==> config.mk <==
export PLATFORM = asap7
export DESIGN_NAME = output_controller_flat
export DESIGN_NICKNAME = d
export VERILOG_FILES = /design/src/rtl/output_controller_pkg.sv /design/src/rtl/output_controller_if.sv /design/src/rtl/output_controller.sv /design/src/flat_wrapper.sv
export SDC_FILE = /design/constraint.sdc
export NUM_CORES = 1
export LEC_CHECK = 0
export BUFFER_PORTS_ARGS = -buffer_cell BUFx4_ASAP7_75t_R
export CAP_MARGIN = 20
export CORE_MARGIN = 1
export CORE_UTILIZATION = 57
export CORNER = TC
export CTS_BUF_LIST = BUFx4_ASAP7_75t_R
export DETAILED_ROUTE_END_ITERATION = 16
export PLACE_DENSITY = 0.8
export SLEW_MARGIN = 0
export SYNTH_ARGS = -nofsm -noshare
export SYNTH_HDL_FRONTEND = slang
export SYNTH_SLANG_ARGS = --single-unit
==> constraint.sdc <==
# times in ps, capacitances in fF
create_clock -name clk -period 310 [get_ports clk]
set_input_delay 31 -clock clk [delete_from_list [all_inputs] [get_ports clk]]
set_output_delay 31 -clock clk [all_outputs]
set_load 2 [all_outputs]
==> src/rtl/output_controller_pkg.sv <==
// Shared constants and state encoding for the result path (input side and output serializer).
package output_controller_pkg;
  localparam int RES_W  = 16;
  localparam int BEATS  = 4;
  localparam int NBYTES = 32;

  typedef enum logic {
    COLLECT = 1'b0,
    SEND    = 1'b1
  } state_e;
endpackage

==> src/rtl/output_controller_if.sv <==
// Result-beat input handshake and serialized byte output handshake.
interface output_controller_if;
  import output_controller_pkg::*;

  logic             res_valid;
  logic             res_ready;
  logic [RES_W-1:0] res1;
  logic [RES_W-1:0] res2;
  logic [RES_W-1:0] res3;
  logic [RES_W-1:0] res4;
  logic [7:0]       out_data;
  logic             out_valid;
  logic             out_ready;
  logic             done;
  logic             busy;

  modport slave (
    input  res_valid, res1, res2, res3, res4, out_ready,
    output res_ready, out_data, out_valid, done, busy
  );

  modport master (
    output res_valid, res1, res2, res3, res4, out_ready,
    input  res_ready, out_data, out_valid, done, busy
  );
endinterface

==> src/rtl/output_controller.sv <==
// Collects BEATS result beats into a frame buffer, then streams the frame out as NBYTES bytes.
module output_controller
  import output_controller_pkg::*;
(
  input  logic               clk,
  input  logic               reset_n,
  output_controller_if.slave bus
);
  localparam int BTW = $clog2(BEATS);
  localparam int BCW = $clog2(NBYTES);

  state_e                          r_state;
  logic [BTW-1:0]                  r_beat_cnt;
  logic [BCW-1:0]                  r_byte_cnt;
  logic [0:BEATS-1][4*RES_W-1:0]   r_buf;
  logic [7:0]                      r_out_data;
  logic                            r_out_valid;
  logic                            r_done;
  logic                            r_busy;

  logic [0:NBYTES-1][7:0]          w_bytes;
  logic                            w_res_ready;
  logic                            w_beat_xfer;
  logic                            w_byte_xfer;

  // Row-major buffer, res1 in the top bits of each row, so byte k is simply element k.
  assign w_bytes     = r_buf;
  // Gating with reset_n keeps res_ready low for the whole reset and high right after release.
  assign w_res_ready = reset_n & (r_state == COLLECT);
  assign w_beat_xfer = bus.res_valid & w_res_ready;
  assign w_byte_xfer = r_out_valid & bus.out_ready;

  always_ff @(posedge clk or negedge reset_n) begin
    if (!reset_n) begin
      r_state     <= COLLECT;
      r_beat_cnt  <= '0;
      r_byte_cnt  <= '0;
      r_buf       <= '0;
      r_out_data  <= '0;
      r_out_valid <= 1'b0;
      r_done      <= 1'b0;
      r_busy      <= 1'b0;
    end else begin
      r_done <= 1'b0;
      case (r_state)
        COLLECT: begin
          if (w_beat_xfer) begin
            r_buf[r_beat_cnt] <= {bus.res1, bus.res2, bus.res3, bus.res4};
            r_beat_cnt        <= r_beat_cnt + BTW'(1);
            // Byte 0 lives in row 0, which is already stored when the last beat lands.
            if (r_beat_cnt == BTW'(BEATS-1)) begin
              r_state     <= SEND;
              r_busy      <= 1'b1;
              r_out_valid <= 1'b1;
              r_out_data  <= w_bytes[0];
            end
          end
        end
        SEND: begin
          if (w_byte_xfer) begin
            if (r_byte_cnt == BCW'(NBYTES-1)) begin
              r_state     <= COLLECT;
              r_busy      <= 1'b0;
              r_out_valid <= 1'b0;
              r_done      <= 1'b1;
              r_byte_cnt  <= '0;
              r_beat_cnt  <= '0;
            end else begin
              r_byte_cnt <= r_byte_cnt + BCW'(1);
              r_out_data <= w_bytes[r_byte_cnt + BCW'(1)];
            end
          end
        end
      endcase
    end
  end

  assign bus.res_ready = w_res_ready;
  assign bus.out_data  = r_out_data;
  assign bus.out_valid = r_out_valid;
  assign bus.done      = r_done;
  assign bus.busy      = r_busy;
endmodule

==> src/flat_wrapper.sv <==
// flat-port wrapper written by rule: the top's interface ports become plain ports
module output_controller_flat import output_controller_pkg::*;
  (clk, reset_n, bus_res_valid, bus_res1, bus_res2, bus_res3, bus_res4, bus_out_ready, bus_res_ready, bus_out_data, bus_out_valid, bus_done, bus_busy);
  output_controller_if bus_i ();
  input  logic clk;
  input  logic reset_n;
  input wire logic [$bits(bus_i.res_valid)-1:0] bus_res_valid;
  input wire logic [$bits(bus_i.res1)-1:0] bus_res1;
  input wire logic [$bits(bus_i.res2)-1:0] bus_res2;
  input wire logic [$bits(bus_i.res3)-1:0] bus_res3;
  input wire logic [$bits(bus_i.res4)-1:0] bus_res4;
  input wire logic [$bits(bus_i.out_ready)-1:0] bus_out_ready;
  output wire logic [$bits(bus_i.res_ready)-1:0] bus_res_ready;
  output wire logic [$bits(bus_i.out_data)-1:0] bus_out_data;
  output wire logic [$bits(bus_i.out_valid)-1:0] bus_out_valid;
  output wire logic [$bits(bus_i.done)-1:0] bus_done;
  output wire logic [$bits(bus_i.busy)-1:0] bus_busy;
  assign bus_i.res_valid = bus_res_valid;
  assign bus_i.res1 = bus_res1;
  assign bus_i.res2 = bus_res2;
  assign bus_i.res3 = bus_res3;
  assign bus_i.res4 = bus_res4;
  assign bus_i.out_ready = bus_out_ready;
  assign bus_res_ready = bus_i.res_ready;
  assign bus_out_data = bus_i.out_data;
  assign bus_out_valid = bus_i.out_valid;
  assign bus_done = bus_i.done;
  assign bus_busy = bus_i.busy;
  output_controller u_core (.clk(clk), .reset_n(reset_n), .bus(bus_i));
endmodule
* After elaboration in Yosys (flattened, before gate mapping)
Index checks and enable logic that the tools add are counted.
Operators by class: equal/unequal tests 7, bitwise logic cells 6, order comparisons 3, muxes and demuxes 29, add/sub/neg operators 2, reduce and logical (&&, ||, !) cells 6
Operators with widths (count):
- $bwmux W256 | 1
- $demux W64 S2 | 1
- $mux W64 | 1
- $mux W8 | 6
- $bmux W8 S5 | 1
- $pmux W8 S2 | 1
- $mux W1 | 11
- $ne A2 B2 Y1 const B | 4
- $reduce_and A4 Y1 | 2
- $ge A6 B6 Y1 const B | 1
- $mux W2 | 3
- $not A5 Y6 | 1
- $add A5 B1 Y5 const B | 1
- $eq A5 B5 Y1 const B | 1
- $mux W5 | 1
- $pmux W1 S2 | 2
- $pmux W2 S2 | 1
- $reduce_and A2 Y1 | 2
- $and A1 B1 Y1 | 3
- $ge A3 B3 Y1 const B | 1
- $lt A3 B1 Y1 const B | 1
- $not A2 Y3 | 1
- $reduce_and A3 Y1 | 1
- $add A2 B1 Y2 const B | 1
- 4 further kinds | 4
Word-level totals: register bits 274, input port bits 68, output and inout port bits 12, logic and storage cells 63

* Longest topological paths before layout
Gate-level depths: netlist of run 1.
depth after elaboration 8, mapped depth 10, depth with buffers taken out 6

* Worst setup path before layout of run 1
Ideal clock, no wire load.
kind reg2reg, start register u_core.r_byte_cnt[2], end register u_core.r_out_data[3], in the netlist u_core.bus.out_data[3], setup time 28.5 ps, stages on the path, launching flop included 8, clock period less this slack 314.0 ps, path slack -4.0 ps, required time 281.5 ps, data arrival time 285.5 ps, buffers on the path 2, path through DFFASRHQNx1 -> BUFx3 -> NOR3x1 -> XNOR2x2 -> BUFx2 -> AO221x1 -> AO221x1 -> AOI22x1
Between the ends: cells in the longest elaborated chain, start to end 8, elaborated cells between the ends (all ways) 11, those cells by class add/sub: 1; eq/ne: 2; mux: 6; bitwise: 1; reduce/logical: 1
RTL lines:
- start: declaration | RTL line output_controller.sv:14 | logic [BCW-1:0] r_byte_cnt;
- start signal: assignment | RTL line output_controller.sv:69 | r_byte_cnt <= r_byte_cnt + BCW'(1);
- $add A5 B1 Y5 | RTL line output_controller.sv:70 | r_out_data <= w_bytes[r_byte_cnt + BCW'(1)];
- $not A5 Y6 (not written as such) | RTL line output_controller.sv:70
- $bmux W8 S5 | RTL line output_controller.sv:70
- $mux W8 (not written as such) (2 in a row) | RTL line output_controller.sv:70
- $mux W8 | RTL line output_controller.sv:61 | if (r_byte_cnt == BCW'(NBYTES-1)) begin
- $mux W8 | RTL line output_controller.sv:60 | if (w_byte_xfer) begin
- $pmux W8 S2 | RTL line output_controller.sv:45 | case (r_state)
- end signal: assignment | RTL line output_controller.sv:55 | r_out_data <= w_bytes[0];
- end signal: assignment | RTL line output_controller.sv:70
- end: declaration | RTL line output_controller.sv:16 | logic [7:0] r_out_data;
Several ways; a longest one is shown, not always the timed one. The select of a mux whose other input is x is not followed. A chain may end at the register's enable or synchronous reset.

* Worst setup path in the final report of run 1
start register u_core.r_byte_cnt[1], end register u_core.r_out_data[1], in the netlist u_core.bus.out_data[1]
Same word-level chain as after synthesis.

==> results of run 1 <==
[cells in the final DEF (no fill, tap or decap), types with 28 or more instances in the layout]
| cell type | count |
|---|---|
| OA21x2_ASAP7_75t_R | 34 |
| BUFx6f_ASAP7_75t_R | 47 |
| TIEHIx1_ASAP7_75t_R | 274 |
| AO21x1_ASAP7_75t_R | 297 |
| BUFx3_ASAP7_75t_R | 53 |
| AND2x2_ASAP7_75t_R | 29 |
| BUFx2_ASAP7_75t_R | 253 |
| AO221x1_ASAP7_75t_R | 29 |
| DFFASRHQNx1_ASAP7_75t_R | 274 |
| INVx1_ASAP7_75t_R | 28 |
| BUFx4_ASAP7_75t_R | 149 |
| NOR2x1_ASAP7_75t_R | 251 |
[metal layers]
metal / part of all wire [%] / wire length, um / global-route usage (%) / up-vias
M3: 48 / 2620 / 28.7 / 1773
M2: 30 / 1670 / 37.2 / 8737
M5: 2.3 / 128 / 2.79 / 2
M1: - / - / - / 5527
M7: 0 / 0 / 0 / -
M4: 19 / 1060 / 5.77 / 151
M6: 0.036 / 2 / 0 / 0
[through the flow]
stage	hold WS (ps)	util (%)
CTS	0.0289	73.9
global route	0.386	75.0
detailed placement	28.7	66.2
global placement	28.6	66.2
floorplan	9.84	-
finish	5.99	75.0
[flip-flops by register name, summed over array words and instances (netlist names)]
name,count
u_core.r_buf,256
u_core.bus.done,1
u_core.bus.out_data,8
u_core.bus.out_valid,1
u_core.r_state,1
u_core.r_byte_cnt,5
u_core.r_beat_cnt,2
[power by group]
| part | switching, uW | leakage [uW] | internal [uW] |
|---|---|---|---|
| registers | 514 | 0.0490 | 1860 |
| logic | 1410 | 0.113 | 1810 |
| clock network | 384 | 0.00877 | 405 |
| total | 2310 | 0.171 | 4070 |
[layout make-up]
cell class	count	area, um^2	area share [%]
clock buffer	70	7.14	2.78
timing repair buffer	442	41.0	16.0
clock inverter	8	0.467	0.182
tie	274	12.0	4.67
inverter	31	1.40	0.545
sequential	274	104	40.5
tap	136	3.97	1.55
multi-input combinational	868	86.8	33.8
[logic make-up (layout without fill, tap and decap cells)]
kind of cell | after synthesis | in the layout | share of synthesized area (%)
other cells | 1 | 274 | 0.0220
compound gates | 478 | 478 | 25.6
simple gates | 382 | 382 | 17.0
buf+inv | 136 | 551 | 4.77
flops | 274 | 274 | 52.1
xor+xnor | 6 | 8 | 0.490
[worst max-delay path: stages, from the launching register on]
cell                     delay [ps]
DFFASRHQNx1_ASAP7_75t_R          64
BUFx3_ASAP7_75t_R                29
BUFx6f_ASAP7_75t_R               23
BUFx6f_ASAP7_75t_R               21
OA21x2_ASAP7_75t_R               23
AO221x1_ASAP7_75t_R              28
OA211x2_ASAP7_75t_R              37
OA33x2_ASAP7_75t_R               40
AO221x1_ASAP7_75t_R              32
AOI22x1_ASAP7_75t_R              15
[final timing paths]
kind / startpoint / end / slack [ps]
max: u_core.r_byte_cnt[1] / u_core.bus.out_data[1] / -27
min: bus_res1[8] / u_core.r_buf[184] / 6
max reg2reg: u_core.r_byte_cnt[1] / u_core.bus.out_data[1] / -27
min reg2reg: u_core.bus.out_data[3] / u_core.bus.out_data[3] / 61
max in group asynchronous: reset_n / u_core.r_buf[224] / 117
min in group asynchronous: reset_n / u_core.bus.out_valid / 10
[what timing repair did]
item,CTS,global route
gates resized for setup,13,19
hold buffers,240,11
setup buffers,6,8
setup endpoints to repair,8,26
pin swaps,10,15
hold endpoints to repair,479,33
gates cloned,2,5
==> flow_summary.html, run 1 <==
<table>
<tr><th>Metric</th><th>Value</th></tr>
<tr><th colspan="2">Detailed routing</th></tr>
<tr><td>Number of remaining DRC errors</td><td>0</td></tr>
<tr><td>Post-detailed-route count of antenna-violating nets</td><td>0</td></tr>
<tr><td>WL/cell</td><td>2.61 um</td></tr>
<tr><td>Iteration-0 DRC count of the detailed router</td><td>581</td></tr>
<tr><td>Routed WL</td><td>~5500 um</td></tr>
<tr><td>TritonRoute pass-1 iters</td><td>4</td></tr>
<tr><td>Vias per cell</td><td>7.70</td></tr>
<tr><td>Via count of the routed design</td><td>roughly 16000</td></tr>
<tr><th colspan="2">STA</th></tr>
<tr><td>Final count of pins violating max slew</td><td>0</td></tr>
<tr><td>Crit share post-route</td><td>109%</td></tr>
<tr><td>Maximum clock frequency</td><td>2.97 GHz</td></tr>
<tr><td>Minimum clock period</td><td>337 ps</td></tr>
<tr><td>Endpoints failing setup</td><td>19</td></tr>
<tr><td>Tightest slew margin relative to the limit</td><td>a little over a third</td></tr>
<tr><td>Unrepaired setup endpoints after global routing</td><td>true</td></tr>
<tr><td>Worst-case clock skew</td><td>7.60 ps</td></tr>
<tr><td>Slew at the pin closest to its max-slew limit</td><td>207 ps</td></tr>
<tr><td>Hold violation count in the final report</td><td>0</td></tr>
<tr><td>Final WS setup</td><td>-27.2 ps</td></tr>
<tr><td>Setup_tns</td><td>-219 ps</td></tr>
<tr><th colspan="2">Power</th></tr>
<tr><td>Peak ir drop on the vdd network</td><td>8.05 mV</td></tr>
<tr><td>PD cells</td><td>24900 nW/um^2</td></tr>
<tr><td>Total power</td><td>6380 uW</td></tr>
<tr><td>Static leakage power</td><td>0.171 uW</td></tr>
<tr><th colspan="2">Clock tree</th></tr>
<tr><td>Clock tree from TritonCTS</td><td>built</td></tr>
<tr><td>CTS H-tree lvls</td><td>2</td></tr>
<tr><td>Cts bufs inserted</td><td>48</td></tr>
<tr><td>Number of buffers between clock root and the deepest sink</td><td>3</td></tr>
<tr><td>Clock-pin slew on the worst setup and hold paths</td><td>slightly below 20 ps</td></tr>
<tr><td>Total number of clock tree sinks</td><td>around 270</td></tr>
<tr><td>Worst skew pair latency</td><td>roughly 100 ps</td></tr>
<tr><td>Cell at the root of the clock tree</td><td>BUFx4_ASAP7_75t_R</td></tr>
<tr><th colspan="2">Die</th></tr>
<tr><td>Total I/O pin count</td><td>80</td></tr>
<tr><td>Placement Rows</td><td>68</td></tr>
<tr><td>Core area</td><td>~340 um^2</td></tr>
<tr><td>Initial core utilization</td><td>58.2%</td></tr>
<tr><td>Die outline height</td><td>20.7 um</td></tr>
<tr><td>Die Width</td><td>around 21 um</td></tr>
<tr><td>Die area</td><td>428 um^2</td></tr>
<tr><th colspan="2">Run status</th></tr>
<tr><td>Violated checks</td><td>setup timing</td></tr>
<tr><td>Result of the run</td><td>finished, violations left</td></tr>
<tr><th colspan="2">Final layout</th></tr>
<tr><td>Final cell area excluding filler cells</td><td>257 um^2</td></tr>
<tr><td>Number of fill cells in the layout</td><td>roughly 1500</td></tr>
<tr><td>Post-synthesis to final-layout area growth</td><td>28.9%</td></tr>
<tr><td>Filler-free cell count of the finished design</td><td>about 2100</td></tr>
<tr><td>Antenna Diode Count</td><td>0</td></tr>
<tr><td>Final nets</td><td>2007</td></tr>
<tr><td>Proportion of layout cells with a drive suffix above 1</td><td>35.0%</td></tr>
<tr><th colspan="2">Global route</th></tr>
<tr><td>Global-route wire length before repair</td><td>8090 um</td></tr>
<tr><td>Largest net degree at the start of global routing</td><td>144</td></tr>
<tr><td>Global-route congestion overflow total</td><td>0</td></tr>
<tr><td>Global Route Usage Sum</td><td>roughly 15%</td></tr>
<tr><td>Via count of the first global-routing pass</td><td>14075</td></tr>
<tr><th colspan="2">Logic synthesis</th></tr>
<tr><td>Number of warnings reported in the yosys synthesis log</td><td>1</td></tr>
<tr><td>Count of state elements after synthesis</td><td>around 270</td></tr>
<tr><td>Ys async rst share</td><td>100%</td></tr>
<tr><td>Most frequently used cell type in the post-synthesis netlist</td><td>AO21x1_ASAP7_75t_R</td></tr>
<tr><td>Per-instance average area after synthesis</td><td>0.156 um^2</td></tr>
<tr><td>Cell accounting for the most synthesized area</td><td>DFFASRHQNx1_ASAP7_75t_R</td></tr>
<tr><td>Synthesized instance count</td><td>1277</td></tr>
<tr><td>Distinct cells, synth</td><td>39</td></tr>
<tr><td>Share of the synthesized area in the top cell type</td><td>a little over half</td></tr>
<tr><td>Largest cells by area after synthesis</td><td>DFFASRHQNx1_ASAP7_75t_R 52%, AO21x1_ASAP7_75t_R 13%, NOR2x1_ASAP7_75t_R 11%</td></tr>
<tr><td>Netlist area before placement</td><td>199 um^2</td></tr>
<tr><td>Most frequent cells after synthesis</td><td>297 x AO21x1_ASAP7_75t_R, 274 x DFFASRHQNx1_ASAP7_75t_R, 257 x NOR2x1_ASAP7_75t_R</td></tr>
<tr><td>Primary FF master, synth</td><td>DFFASRHQNx1_ASAP7_75t_R</td></tr>
<tr><td>Share of the yosys chip area belonging to registers</td><td>52.1%</td></tr>
<tr><th colspan="2">Worst setup path</th></tr>
<tr><td>Required arrival time at the worst endpoint</td><td>between 300 and 400 ps</td></tr>
<tr><td>WP data arrival</td><td>413 ps</td></tr>
<tr><td>Maximum fanout along the worst path</td><td>5</td></tr>
<tr><td>Setup Crit Path Kind</td><td>reg -&gt; reg</td></tr>
<tr><td>Cell count of the worst reg-to-reg path</td><td>9</td></tr>
<tr><td>Crit path capture type</td><td>flop</td></tr>
<tr><td>Element type at the critical path start</td><td>flop</td></tr>
<tr><th colspan="2">Place</th></tr>
<tr><td>Placed wire-length estimate</td><td>3690 um</td></tr>
<tr><td>Placed cells</td><td>1752</td></tr>
<tr><td>Gp weighted congestion</td><td>between 0.6 and 0.7</td></tr>
<tr><td>DP Area</td><td>approximately 230 um^2</td></tr>
<tr><td>DP Worst Slack</td><td>-26.5 ps</td></tr>
<tr><td>Count of input and output buffers</td><td>79</td></tr>
<tr><th colspan="2">Job</th></tr>
<tr><td>Max-cap violations</td><td>0</td></tr>
<tr><th colspan="2">Min path</th></tr>
<tr><td>Number of stages on the worst hold path</td><td>4</td></tr>
<tr><td>Worst hold-check path type</td><td>in -&gt; reg</td></tr>
</table>
Power figures use the tool's default switching activity.
==> run 2, diff against run 1 <==
Settings changed: CORE_UTILIZATION 57 to 63, PLACE_DENSITY 0.8 to 0.84.
Clock period 310 ps to 345 ps, I/O delays scaled along.
==> run 2 against run 1 <==
Net effect: the flow finishes with violations (slew limit); utilization increased by 2.5 points; count of clock-buffer cells in the layout decreased by 4; sequential power down 11%; combinational power down 21%; hold slack worse by 3.3 ps; clock skew up 0.094 ps; via count fell by 5.0%; critical path type unchanged; critical endpoint is now u_core.bus.out_data[4]; largest power group unchanged.
==> flow_summary.html, run 2 (synthesis results as in run 1) <==
<table>
<tr><th>Metric</th><th>Value</th></tr>
<tr><th colspan="2">Worst setup path</th></tr>
<tr><td>Cell count of the worst reg-to-reg path</td><td>8 (was 9)</td></tr>
<tr><td>WP data arrival</td><td>429 ps (was 413 ps)</td></tr>
<tr><td>Required arrival time at the worst endpoint</td><td>433 ps (was 386 ps)</td></tr>
<tr><td>Maximum fanout along the worst path</td><td>19 (was 5)</td></tr>
<tr><td>Setup Crit Path Kind</td><td>reg -&gt; reg (unchanged)</td></tr>
<tr><td>FF-to-FF setup slack</td><td>4 ps (was -27 ps)</td></tr>
<tr><td>Worst r2r src</td><td>u_core.r_byte_cnt[1] (unchanged)</td></tr>
<tr><td>Crit path from</td><td>u_core.r_byte_cnt[1] (unchanged)</td></tr>
<tr><td>Element type at the critical path start</td><td>flop (unchanged)</td></tr>
<tr><td>Crit path capture type</td><td>flop (unchanged)</td></tr>
<tr><td>Critical R2R Capture</td><td>u_core.bus.out_data[4] (was u_core.bus.out_data[1])</td></tr>
<tr><th colspan="2">Final layout</th></tr>
<tr><td>Most common cell after layout, fill and taps aside</td><td>AO21x1_ASAP7_75t_R (unchanged)</td></tr>
<tr><td>Antenna Diode Count</td><td>0 (unchanged)</td></tr>
<tr><td>Proportion of layout cells with a drive suffix above 1</td><td>28.9% (was 35.0%)</td></tr>
<tr><td>Final Core Density</td><td>77.6% (was 75.0%)</td></tr>
<tr><td>Post-synthesis to final-layout area growth</td><td>21.1% (was 28.9%)</td></tr>
<tr><td>Number of fill cells in the layout</td><td>1462 (was 1513)</td></tr>
<tr><td>Most used cells in the layout excluding fill and tap cells</td><td>297 x AO21x1_ASAP7_75t_R, 274 x DFFASRHQNx1_ASAP7_75t_R, 274 x TIEHIx1_ASAP7_75t_R (unchanged)</td></tr>
<tr><td>Top register by number of flip-flops</td><td>u_core.r_buf (unchanged)</td></tr>
<tr><td>Final nets</td><td>1847 (was 2007)</td></tr>
<tr><td>Largest register FFs</td><td>256 (unchanged)</td></tr>
<tr><th colspan="2">Die</th></tr>
<tr><td>Die area</td><td>391 um^2 (was 428 um^2)</td></tr>
<tr><td>Placement Rows</td><td>65 (was 68)</td></tr>
<tr><td>Die Width</td><td>19.8 um (was 20.7 um)</td></tr>
<tr><td>Core area</td><td>311 um^2 (was 342 um^2)</td></tr>
<tr><td>Die outline height</td><td>19.8 um (was 20.7 um)</td></tr>
<tr><td>Initial core utilization</td><td>64.1% (was 58.2%)</td></tr>
<tr><td>Total I/O pin count</td><td>80 (unchanged)</td></tr>
<tr><th colspan="2">Clock tree</th></tr>
<tr><td>Clock tree from TritonCTS</td><td>built (unchanged)</td></tr>
<tr><td>Cts bufs inserted</td><td>46 (was 48)</td></tr>
<tr><td>Clock-pin slew on the worst setup and hold paths</td><td>20 ps (about the same)</td></tr>
<tr><td>Worst skew pair latency</td><td>99 ps (was 100 ps)</td></tr>
<tr><td>Post-cts sizing count</td><td>0 (was 13)</td></tr>
<tr><td>Cell at the root of the clock tree</td><td>BUFx4_ASAP7_75t_R (unchanged)</td></tr>
<tr><td>Number of buffers between clock root and the deepest sink</td><td>3 (unchanged)</td></tr>
<tr><td>Total number of clock tree sinks</td><td>274 (unchanged)</td></tr>
<tr><td>CTS H-tree lvls</td><td>2 (unchanged)</td></tr>
<tr><th colspan="2">STA</th></tr>
<tr><td>Endpoints failing setup</td><td>0 (was 19)</td></tr>
<tr><td>Unrepaired setup endpoints after global routing</td><td>true (unchanged)</td></tr>
<tr><td>Hold violation count in the final report</td><td>0 (unchanged)</td></tr>
<tr><td>Slew at the pin closest to its max-slew limit</td><td>377 ps (was 207 ps)</td></tr>
<tr><td>Worst-case clock skew</td><td>7.69 ps (was 7.60 ps)</td></tr>
<tr><td>Minimum clock period</td><td>341 ps (was 337 ps)</td></tr>
<tr><td>Tightest hold margin</td><td>2.73 ps (was 5.99 ps)</td></tr>
<tr><td>Final count of pins violating max slew</td><td>66 (was 0)</td></tr>
<tr><td>Tightest slew margin relative to the limit</td><td>-17.9% (was 35.2%)</td></tr>
<tr><td>Crit share post-route</td><td>98.9% (was 109%)</td></tr>
<tr><td>Setup_tns</td><td>0 ps (was -219 ps)</td></tr>
<tr><td>Maximum clock frequency</td><td>2.93 GHz (was 2.97 GHz)</td></tr>
<tr><th colspan="2">Place</th></tr>
<tr><td>Placed wire-length estimate</td><td>3570 um (was 3690 um)</td></tr>
<tr><td>Count of input and output buffers</td><td>79 (unchanged)</td></tr>
<tr><td>Gp weighted congestion</td><td>0.664 (was 0.630)</td></tr>
<tr><th colspan="2">Min path</th></tr>
<tr><td>Beginning of the worst hold path</td><td>bus_res4[1] (was bus_res1[8])</td></tr>
<tr><td>Number of stages on the worst hold path</td><td>4 (unchanged)</td></tr>
<tr><td>Worst hold-check path type</td><td>in -&gt; reg (unchanged)</td></tr>
<tr><td>Endpoint of the worst hold path</td><td>u_core.r_buf[1] (was u_core.r_buf[184])</td></tr>
<tr><th colspan="2">Run status</th></tr>
<tr><td>Violated checks</td><td>slew limit (was setup timing)</td></tr>
<tr><td>Result of the run</td><td>finished, violations left (unchanged)</td></tr>
<tr><th colspan="2">Detailed routing</th></tr>
<tr><td>Via count of the routed design</td><td>15379 (was 16190)</td></tr>
<tr><td>TritonRoute pass-1 iters</td><td>4 (unchanged)</td></tr>
<tr><td>Number of remaining DRC errors</td><td>0 (unchanged)</td></tr>
<tr><td>Iteration-0 DRC count of the detailed router</td><td>667 (was 581)</td></tr>
<tr><td>Sum of M4 wire segment lengths after detailed routing</td><td>1040 um (was 1060 um)</td></tr>
<tr><td>WL/cell</td><td>2.62 um (was 2.61 um)</td></tr>
<tr><td>Post-detailed-route count of antenna-violating nets</td><td>0 (unchanged)</td></tr>
<tr><td>M3 wire length</td><td>2350 um (was 2620 um)</td></tr>
<tr><td>Wire length the detailed router placed on M2</td><td>1530 um (was 1670 um)</td></tr>
<tr><td>Routed WL</td><td>5090 um (was 5480 um)</td></tr>
<tr><td>Vias per cell</td><td>7.92 (was 7.70)</td></tr>
<tr><th colspan="2">Job</th></tr>
<tr><td>Max-cap violations</td><td>0 (unchanged)</td></tr>
<tr><th colspan="2">Global route</th></tr>
<tr><td>Via count of the first global-routing pass</td><td>13233 (was 14075)</td></tr>
<tr><td>Global-route congestion overflow total</td><td>0 (unchanged)</td></tr>
<tr><td>Global-route wire length before repair</td><td>7600 um (was 8090 um)</td></tr>
<tr><td>Largest net degree at the start of global routing</td><td>125 (was 144)</td></tr>
<tr><td>Global Route Usage Sum</td><td>15.7% (was 15.0%)</td></tr>
<tr><th colspan="2">Power</th></tr>
<tr><td>Static leakage power</td><td>0.153 uW (was 0.171 uW)</td></tr>
<tr><td>Peak ir drop on the vdd network</td><td>7.67 mV (was 8.05 mV)</td></tr>
<tr><td>PD cells</td><td>22200 nW/um^2 (was 24900 nW/um^2)</td></tr>
</table>
==> run 2: cell types whose count changed in the layout (fill, tap and decap cells not counted), sizes merged <==
cell   previous run  this run
INV              39        46
XNOR2             7         5
BUF             512       352
==> run 2: report_power, final <==
part	switching, uW	internal, uW
Clock	347	349
Combinational	1170	1370
Sequential	453	1670
==> run 2: metrics by stage <==
step | power (uW) | worst slack, ps | cell area [um^2] | instances
6_report | 5360 | 3.94 | 241 | 1942
5_1_grt | 5480 | -0.208 | 241 | 1942
4_1_cts | 5280 | 3.00 | 240 | 1927
3_5_place_dp | 4570 | 5.94 | 223 | 1713
3_3_place_gp | 4530 | 8.71 | 223 | 1713
2_1_floorplan | 4080 | 31.0 | 211 | 1550
==> run 2: worst max-delay path by stage <==
| stage | endpoint | cells after the start |
|---|---|---|
| final | u_core.bus.out_data[4] | 8 |
| after global routing | u_core.bus.out_data[3] | 7 |
| after CTS | u_core.bus.out_data[3] | 7 |
| after detailed placement | u_core.bus.out_data[1] | 7 |
| after global placement | u_core.bus.out_data[3] | 7 |
| after floorplan | u_core.bus.out_data[3] | 7 |
==> run 2: final cells by class <==
cell class	count	area, um^2	share of cell area [%]
flip-flops and latches	274	104	43.1
multi-input cells	866	85.8	35.6
repair buffers	286	26.7	11.1
tie cells	274	12.0	4.97
clock buffers	66	6.74	2.79
well taps	130	3.79	1.57
inverters	31	1.37	0.568
clock inverters	15	0.904	0.375
==> run 2: per-layer routing <==
| metal | vias up | global-route usage [%] | share of wire [%] |
|---|---|---|---|
| M5 | 8 | 3.28 | 3.0 |
| M2 | 8221 | 39.6 | 30 |
| M1 | 5213 | - | - |
| M4 | 155 | 5.51 | 20 |
| M3 | 1782 | 29.6 | 46 |
| M7 | - | 0 | 0 |
| M6 | 0 | 0 | 0.14 |
==> run 2: critical path: stages, from the launching register on <==
cell and delay [ps]:
DFFASRHQNx1_ASAP7_75t_R 69, BUFx6f_ASAP7_75t_R 29, BUFx6f_ASAP7_75t_R 25, OR4x1_ASAP7_75t_R 51
XOR2x2_ASAP7_75t_R 44, BUFx6f_ASAP7_75t_R 22, AND4x1_ASAP7_75t_R 35, AOI221x1_ASAP7_75t_R 15
AO32x1_ASAP7_75t_R 35
==> run 2: what timing repair did <==
item | in CTS | in global routing
endpoints found under the hold margin | 312 | 28
setup buffers | 0 | 3
setup endpoints to repair | 0 | 4
hold buffers | 133 | 12
==> run 3, diff against run 2 <==
Settings changed: CORE_UTILIZATION 63 to 57, PLACE_DENSITY 0.84 to 0.8.
Clock period 345 ps to 290 ps, I/O delays scaled along.
==> run 3 against run 2 <==
Net effect: the flow finishes with violations (setup timing); utilization fell by 2.3 points; first-iteration DRC count fell by 1.3%; combinational power rose by 37%; die area rose by 9.4%; via count rose by 5.7%; cell count rose by 9.4%; flip-flop and latch count did not move; clock power rose by 19%; non-clock buffer count rose by 180; sequential share of layout area fell by 2.8 points; cell area rose by 6.8%; maximum frequency rose by 4.2%; critical endpoint is now u_core.bus.out_data[2]; largest power group unchanged; highest routed layer is now M5.
==> flow_summary.html, run 3 (synthesis results as in run 1) <==
<table>
<tr><th>Metric</th><th>Value</th></tr>
<tr><th colspan="2">Run status</th></tr>
<tr><td>Result of the run</td><td>finished, violations left (unchanged)</td></tr>
<tr><td>Violated checks</td><td>setup timing (was slew limit)</td></tr>
<tr><th colspan="2">Clock tree</th></tr>
<tr><td>Cts bufs inserted</td><td>47 (was 46)</td></tr>
<tr><td>Number of buffers between clock root and the deepest sink</td><td>3 (unchanged)</td></tr>
<tr><td>Total number of clock tree sinks</td><td>274 (unchanged)</td></tr>
<tr><td>Clock-pin slew on the worst setup and hold paths</td><td>19 ps (was 20 ps)</td></tr>
<tr><td>Clock tree from TritonCTS</td><td>built (unchanged)</td></tr>
<tr><td>Cell at the root of the clock tree</td><td>BUFx4_ASAP7_75t_R (unchanged)</td></tr>
<tr><td>Worst skew pair latency</td><td>103 ps (was 99 ps)</td></tr>
<tr><td>CTS H-tree lvls</td><td>2 (unchanged)</td></tr>
<tr><th colspan="2">STA</th></tr>
<tr><td>Maximum clock frequency</td><td>3.05 GHz (was 2.93 GHz)</td></tr>
<tr><td>Endpoints failing setup</td><td>11 (was 0)</td></tr>
<tr><td>Tightest hold margin</td><td>7.86 ps (was 2.73 ps)</td></tr>
<tr><td>Setup_tns</td><td>-287 ps (was 0 ps)</td></tr>
<tr><td>Hold violation count in the final report</td><td>0 (unchanged)</td></tr>
<tr><td>Final count of pins violating max slew</td><td>0 (was 66)</td></tr>
<tr><td>Slew at the pin closest to its max-slew limit</td><td>276 ps (was 377 ps)</td></tr>
<tr><td>Crit share post-route</td><td>113% (was 98.9%)</td></tr>
<tr><td>Minimum clock period</td><td>327 ps (was 341 ps)</td></tr>
<tr><td>Unrepaired setup endpoints after global routing</td><td>true (unchanged)</td></tr>
<tr><td>Tightest slew margin relative to the limit</td><td>13.9% (was -17.9%)</td></tr>
<tr><td>Worst-case clock skew</td><td>8.77 ps (was 7.69 ps)</td></tr>
<tr><td>Final WS setup</td><td>-37.4 ps (was 3.94 ps)</td></tr>
<tr><th colspan="2">Place</th></tr>
<tr><td>Placed wire-length estimate</td><td>3750 um (was 3570 um)</td></tr>
<tr><td>Count of input and output buffers</td><td>79 (unchanged)</td></tr>
<tr><td>Gp weighted congestion</td><td>0.648 (was 0.664)</td></tr>
<tr><td>Placed cells</td><td>1772 (was 1713)</td></tr>
<tr><th colspan="2">Detailed routing</th></tr>
<tr><td>Via count of the routed design</td><td>16249 (was 15379)</td></tr>
<tr><td>Routed WL</td><td>5480 um (was 5090 um)</td></tr>
<tr><td>Vias per cell</td><td>7.65 (was 7.92)</td></tr>
<tr><td>TritonRoute pass-1 iters</td><td>4 (unchanged)</td></tr>
<tr><td>M3 wire length</td><td>2600 um (was 2350 um)</td></tr>
<tr><td>WL/cell</td><td>2.58 um (was 2.62 um)</td></tr>
<tr><td>Number of remaining DRC errors</td><td>0 (unchanged)</td></tr>
<tr><td>Post-detailed-route count of antenna-violating nets</td><td>0 (unchanged)</td></tr>
<tr><td>Wire length the detailed router placed on M2</td><td>1720 um (was 1530 um)</td></tr>
<tr><td>Iteration-0 DRC count of the detailed router</td><td>658 (was 667)</td></tr>
<tr><td>Sum of M4 wire segment lengths after detailed routing</td><td>1010 um (was 1040 um)</td></tr>
<tr><th colspan="2">Final layout</th></tr>
<tr><td>Proportion of layout cells with a drive suffix above 1</td><td>35.8% (was 28.9%)</td></tr>
<tr><td>Most used cells in the layout excluding fill and tap cells</td><td>297 x AO21x1_ASAP7_75t_R, 274 x DFFASRHQNx1_ASAP7_75t_R, 274 x TIEHIx1_ASAP7_75t_R (unchanged)</td></tr>
<tr><td>Final Core Density</td><td>75.3% (was 77.6%)</td></tr>
<tr><td>Filler-free cell count of the finished design</td><td>2125 (was 1942)</td></tr>
<tr><td>Antenna Diode Count</td><td>0 (unchanged)</td></tr>
<tr><td>Final nets</td><td>2028 (was 1847)</td></tr>
<tr><td>Largest register FFs</td><td>256 (unchanged)</td></tr>
<tr><td>Most common cell after layout, fill and taps aside</td><td>AO21x1_ASAP7_75t_R (unchanged)</td></tr>
<tr><td>Top register by number of flip-flops</td><td>u_core.r_buf (unchanged)</td></tr>
<tr><td>Post-synthesis to final-layout area growth</td><td>29.3% (was 21.1%)</td></tr>
<tr><th colspan="2">Power</th></tr>
<tr><td>Static leakage power</td><td>0.172 uW (was 0.153 uW)</td></tr>
<tr><td>Peak ir drop on the vdd network</td><td>9.13 mV (was 7.67 mV)</td></tr>
<tr><td>Total power</td><td>6850 uW (was 5360 uW)</td></tr>
<tr><td>PD cells</td><td>26600 nW/um^2 (was 22200 nW/um^2)</td></tr>
<tr><th colspan="2">Worst setup path</th></tr>
<tr><td>Crit path capture type</td><td>flop (unchanged)</td></tr>
<tr><td>Maximum fanout along the worst path</td><td>8 (was 19)</td></tr>
<tr><td>WP data arrival</td><td>407 ps (was 429 ps)</td></tr>
<tr><td>Required arrival time at the worst endpoint</td><td>369 ps (was 433 ps)</td></tr>
<tr><td>Element type at the critical path start</td><td>flop (unchanged)</td></tr>
<tr><td>Setup Crit Path Kind</td><td>reg -&gt; reg (unchanged)</td></tr>
<tr><th colspan="2">Die</th></tr>
<tr><td>Die outline height</td><td>20.7 um (was 19.8 um)</td></tr>
<tr><td>Core area</td><td>342 um^2 (was 311 um^2)</td></tr>
<tr><td>Total I/O pin count</td><td>80 (unchanged)</td></tr>
<tr><td>Initial core utilization</td><td>58.2% (was 64.1%)</td></tr>
<tr><td>Placement Rows</td><td>68 (was 65)</td></tr>
<tr><td>Die Width</td><td>20.7 um (was 19.8 um)</td></tr>
<tr><td>Die area</td><td>428 um^2 (was 391 um^2)</td></tr>
<tr><th colspan="2">Global route</th></tr>
<tr><td>Global Route Usage Sum</td><td>15.3% (was 15.7%)</td></tr>
<tr><td>Global-route wire length before repair</td><td>8150 um (was 7600 um)</td></tr>
<tr><td>Global-route congestion overflow total</td><td>0 (unchanged)</td></tr>
<tr><td>Via count of the first global-routing pass</td><td>14178 (was 13233)</td></tr>
<tr><td>Largest net degree at the start of global routing</td><td>103 (was 125)</td></tr>
<tr><th colspan="2">Min path</th></tr>
<tr><td>Worst hold-check path type</td><td>in -&gt; reg (unchanged)</td></tr>
<tr><th colspan="2">Job</th></tr>
<tr><td>Max-cap violations</td><td>0 (unchanged)</td></tr>
</table>
==> run 3: cell count changes in the layout (fill, tap and decap cells not counted), moves of 3 or more <==
cell | previous run | this run
BUFx4f_ASAP7_75t_R | 0 | 3
BUFx2_ASAP7_75t_R | 145 | 262
BUFx3_ASAP7_75t_R | 35 | 65
INVx2_ASAP7_75t_R | 15 | 11
BUFx12f_ASAP7_75t_R | 0 | 4
NOR2x2_ASAP7_75t_R | 0 | 7
BUFx6f_ASAP7_75t_R | 22 | 48
NOR2x1_ASAP7_75t_R | 257 | 250
==> run 3: through the flow <==
step	area, um^2	setup WS, ps
CTS	257	-31.9
global route	258	-41.4
floorplan	211	-20.9
global placement	229	-30.7
finish	258	-37.4
detailed placement	229	-33.2
==> run 3: path summary, 6_finish.rpt <==
kind / startpoint / endpoint / slack, ps / cells past startpoint
setup / recovery: u_core.r_byte_cnt[1] / u_core.bus.out_data[2] / -37 / 8
hold / removal: bus_out_ready / u_core.bus.out_valid / 8 / 5
setup reg to reg: u_core.r_byte_cnt[1] / u_core.bus.out_data[2] / -37 / 8
hold reg to reg: u_core.bus.out_data[2] / u_core.bus.out_data[2] / 63 / 1
max in group asynchronous: reset_n / u_core.r_buf[146] / 92 / 6
min in group asynchronous: reset_n / u_core.r_buf[246] / 19 / 5
==> run 3: power breakdown <==
| part | total (uW) | switching, uW | internal (uW) |
|---|---|---|---|
| combinational | 3470 | 1510 | 1960 |
| clock | 831 | 422 | 409 |
| sequential | 2550 | 557 | 1990 |
==> run 3: routing by layer <==
layer | GRT usage (%) | up-vias | part of all wire, %
M1 | - | 5570 | -
M2 | 37.6 | 8786 | 31
M3 | 29.4 | 1747 | 47
M4 | 5.22 | 146 | 18
M5 | 3.20 | 0 | 2.6
M6 | 0 | 0 | 0
M7 | 0 | - | 0
==> run 3: layout make-up <==
class	count	area, um^2
Multi-Input combinational cell	866	86.4
Clock inverter	13	0.831
Timing Repair Buffer	466	42.5
Tap cell	136	3.97
Inverter	31	1.41
Fill cell	1519	84.4
Tie cell	274	12.0
Clock buffer	65	6.63
Sequential cell	274	104
==> run 3: timing repair <==
action | CTS | global route
gates cloned | 2 | 1
setup buffers | 10 | 0
setup endpoints to repair | 8 | 24
pin swaps | 10 | 3
gates resized for setup | 13 | 12
endpoints found under the hold margin | 301 | 4
hold buffers | 261 | 1
==> run 3: worst max-delay path: stages, from the launching register on <==
cell and delay, ps:
DFFASRHQNx1_ASAP7_75t_R 69, BUFx3_ASAP7_75t_R 34, NOR3x2_ASAP7_75t_R 17, BUFx6f_ASAP7_75t_R 24
AO221x1_ASAP7_75t_R 31, OA211x2_ASAP7_75t_R 38, OA33x2_ASAP7_75t_R 41, AO221x1_ASAP7_75t_R 32
AOI22x1_ASAP7_75t_R 16
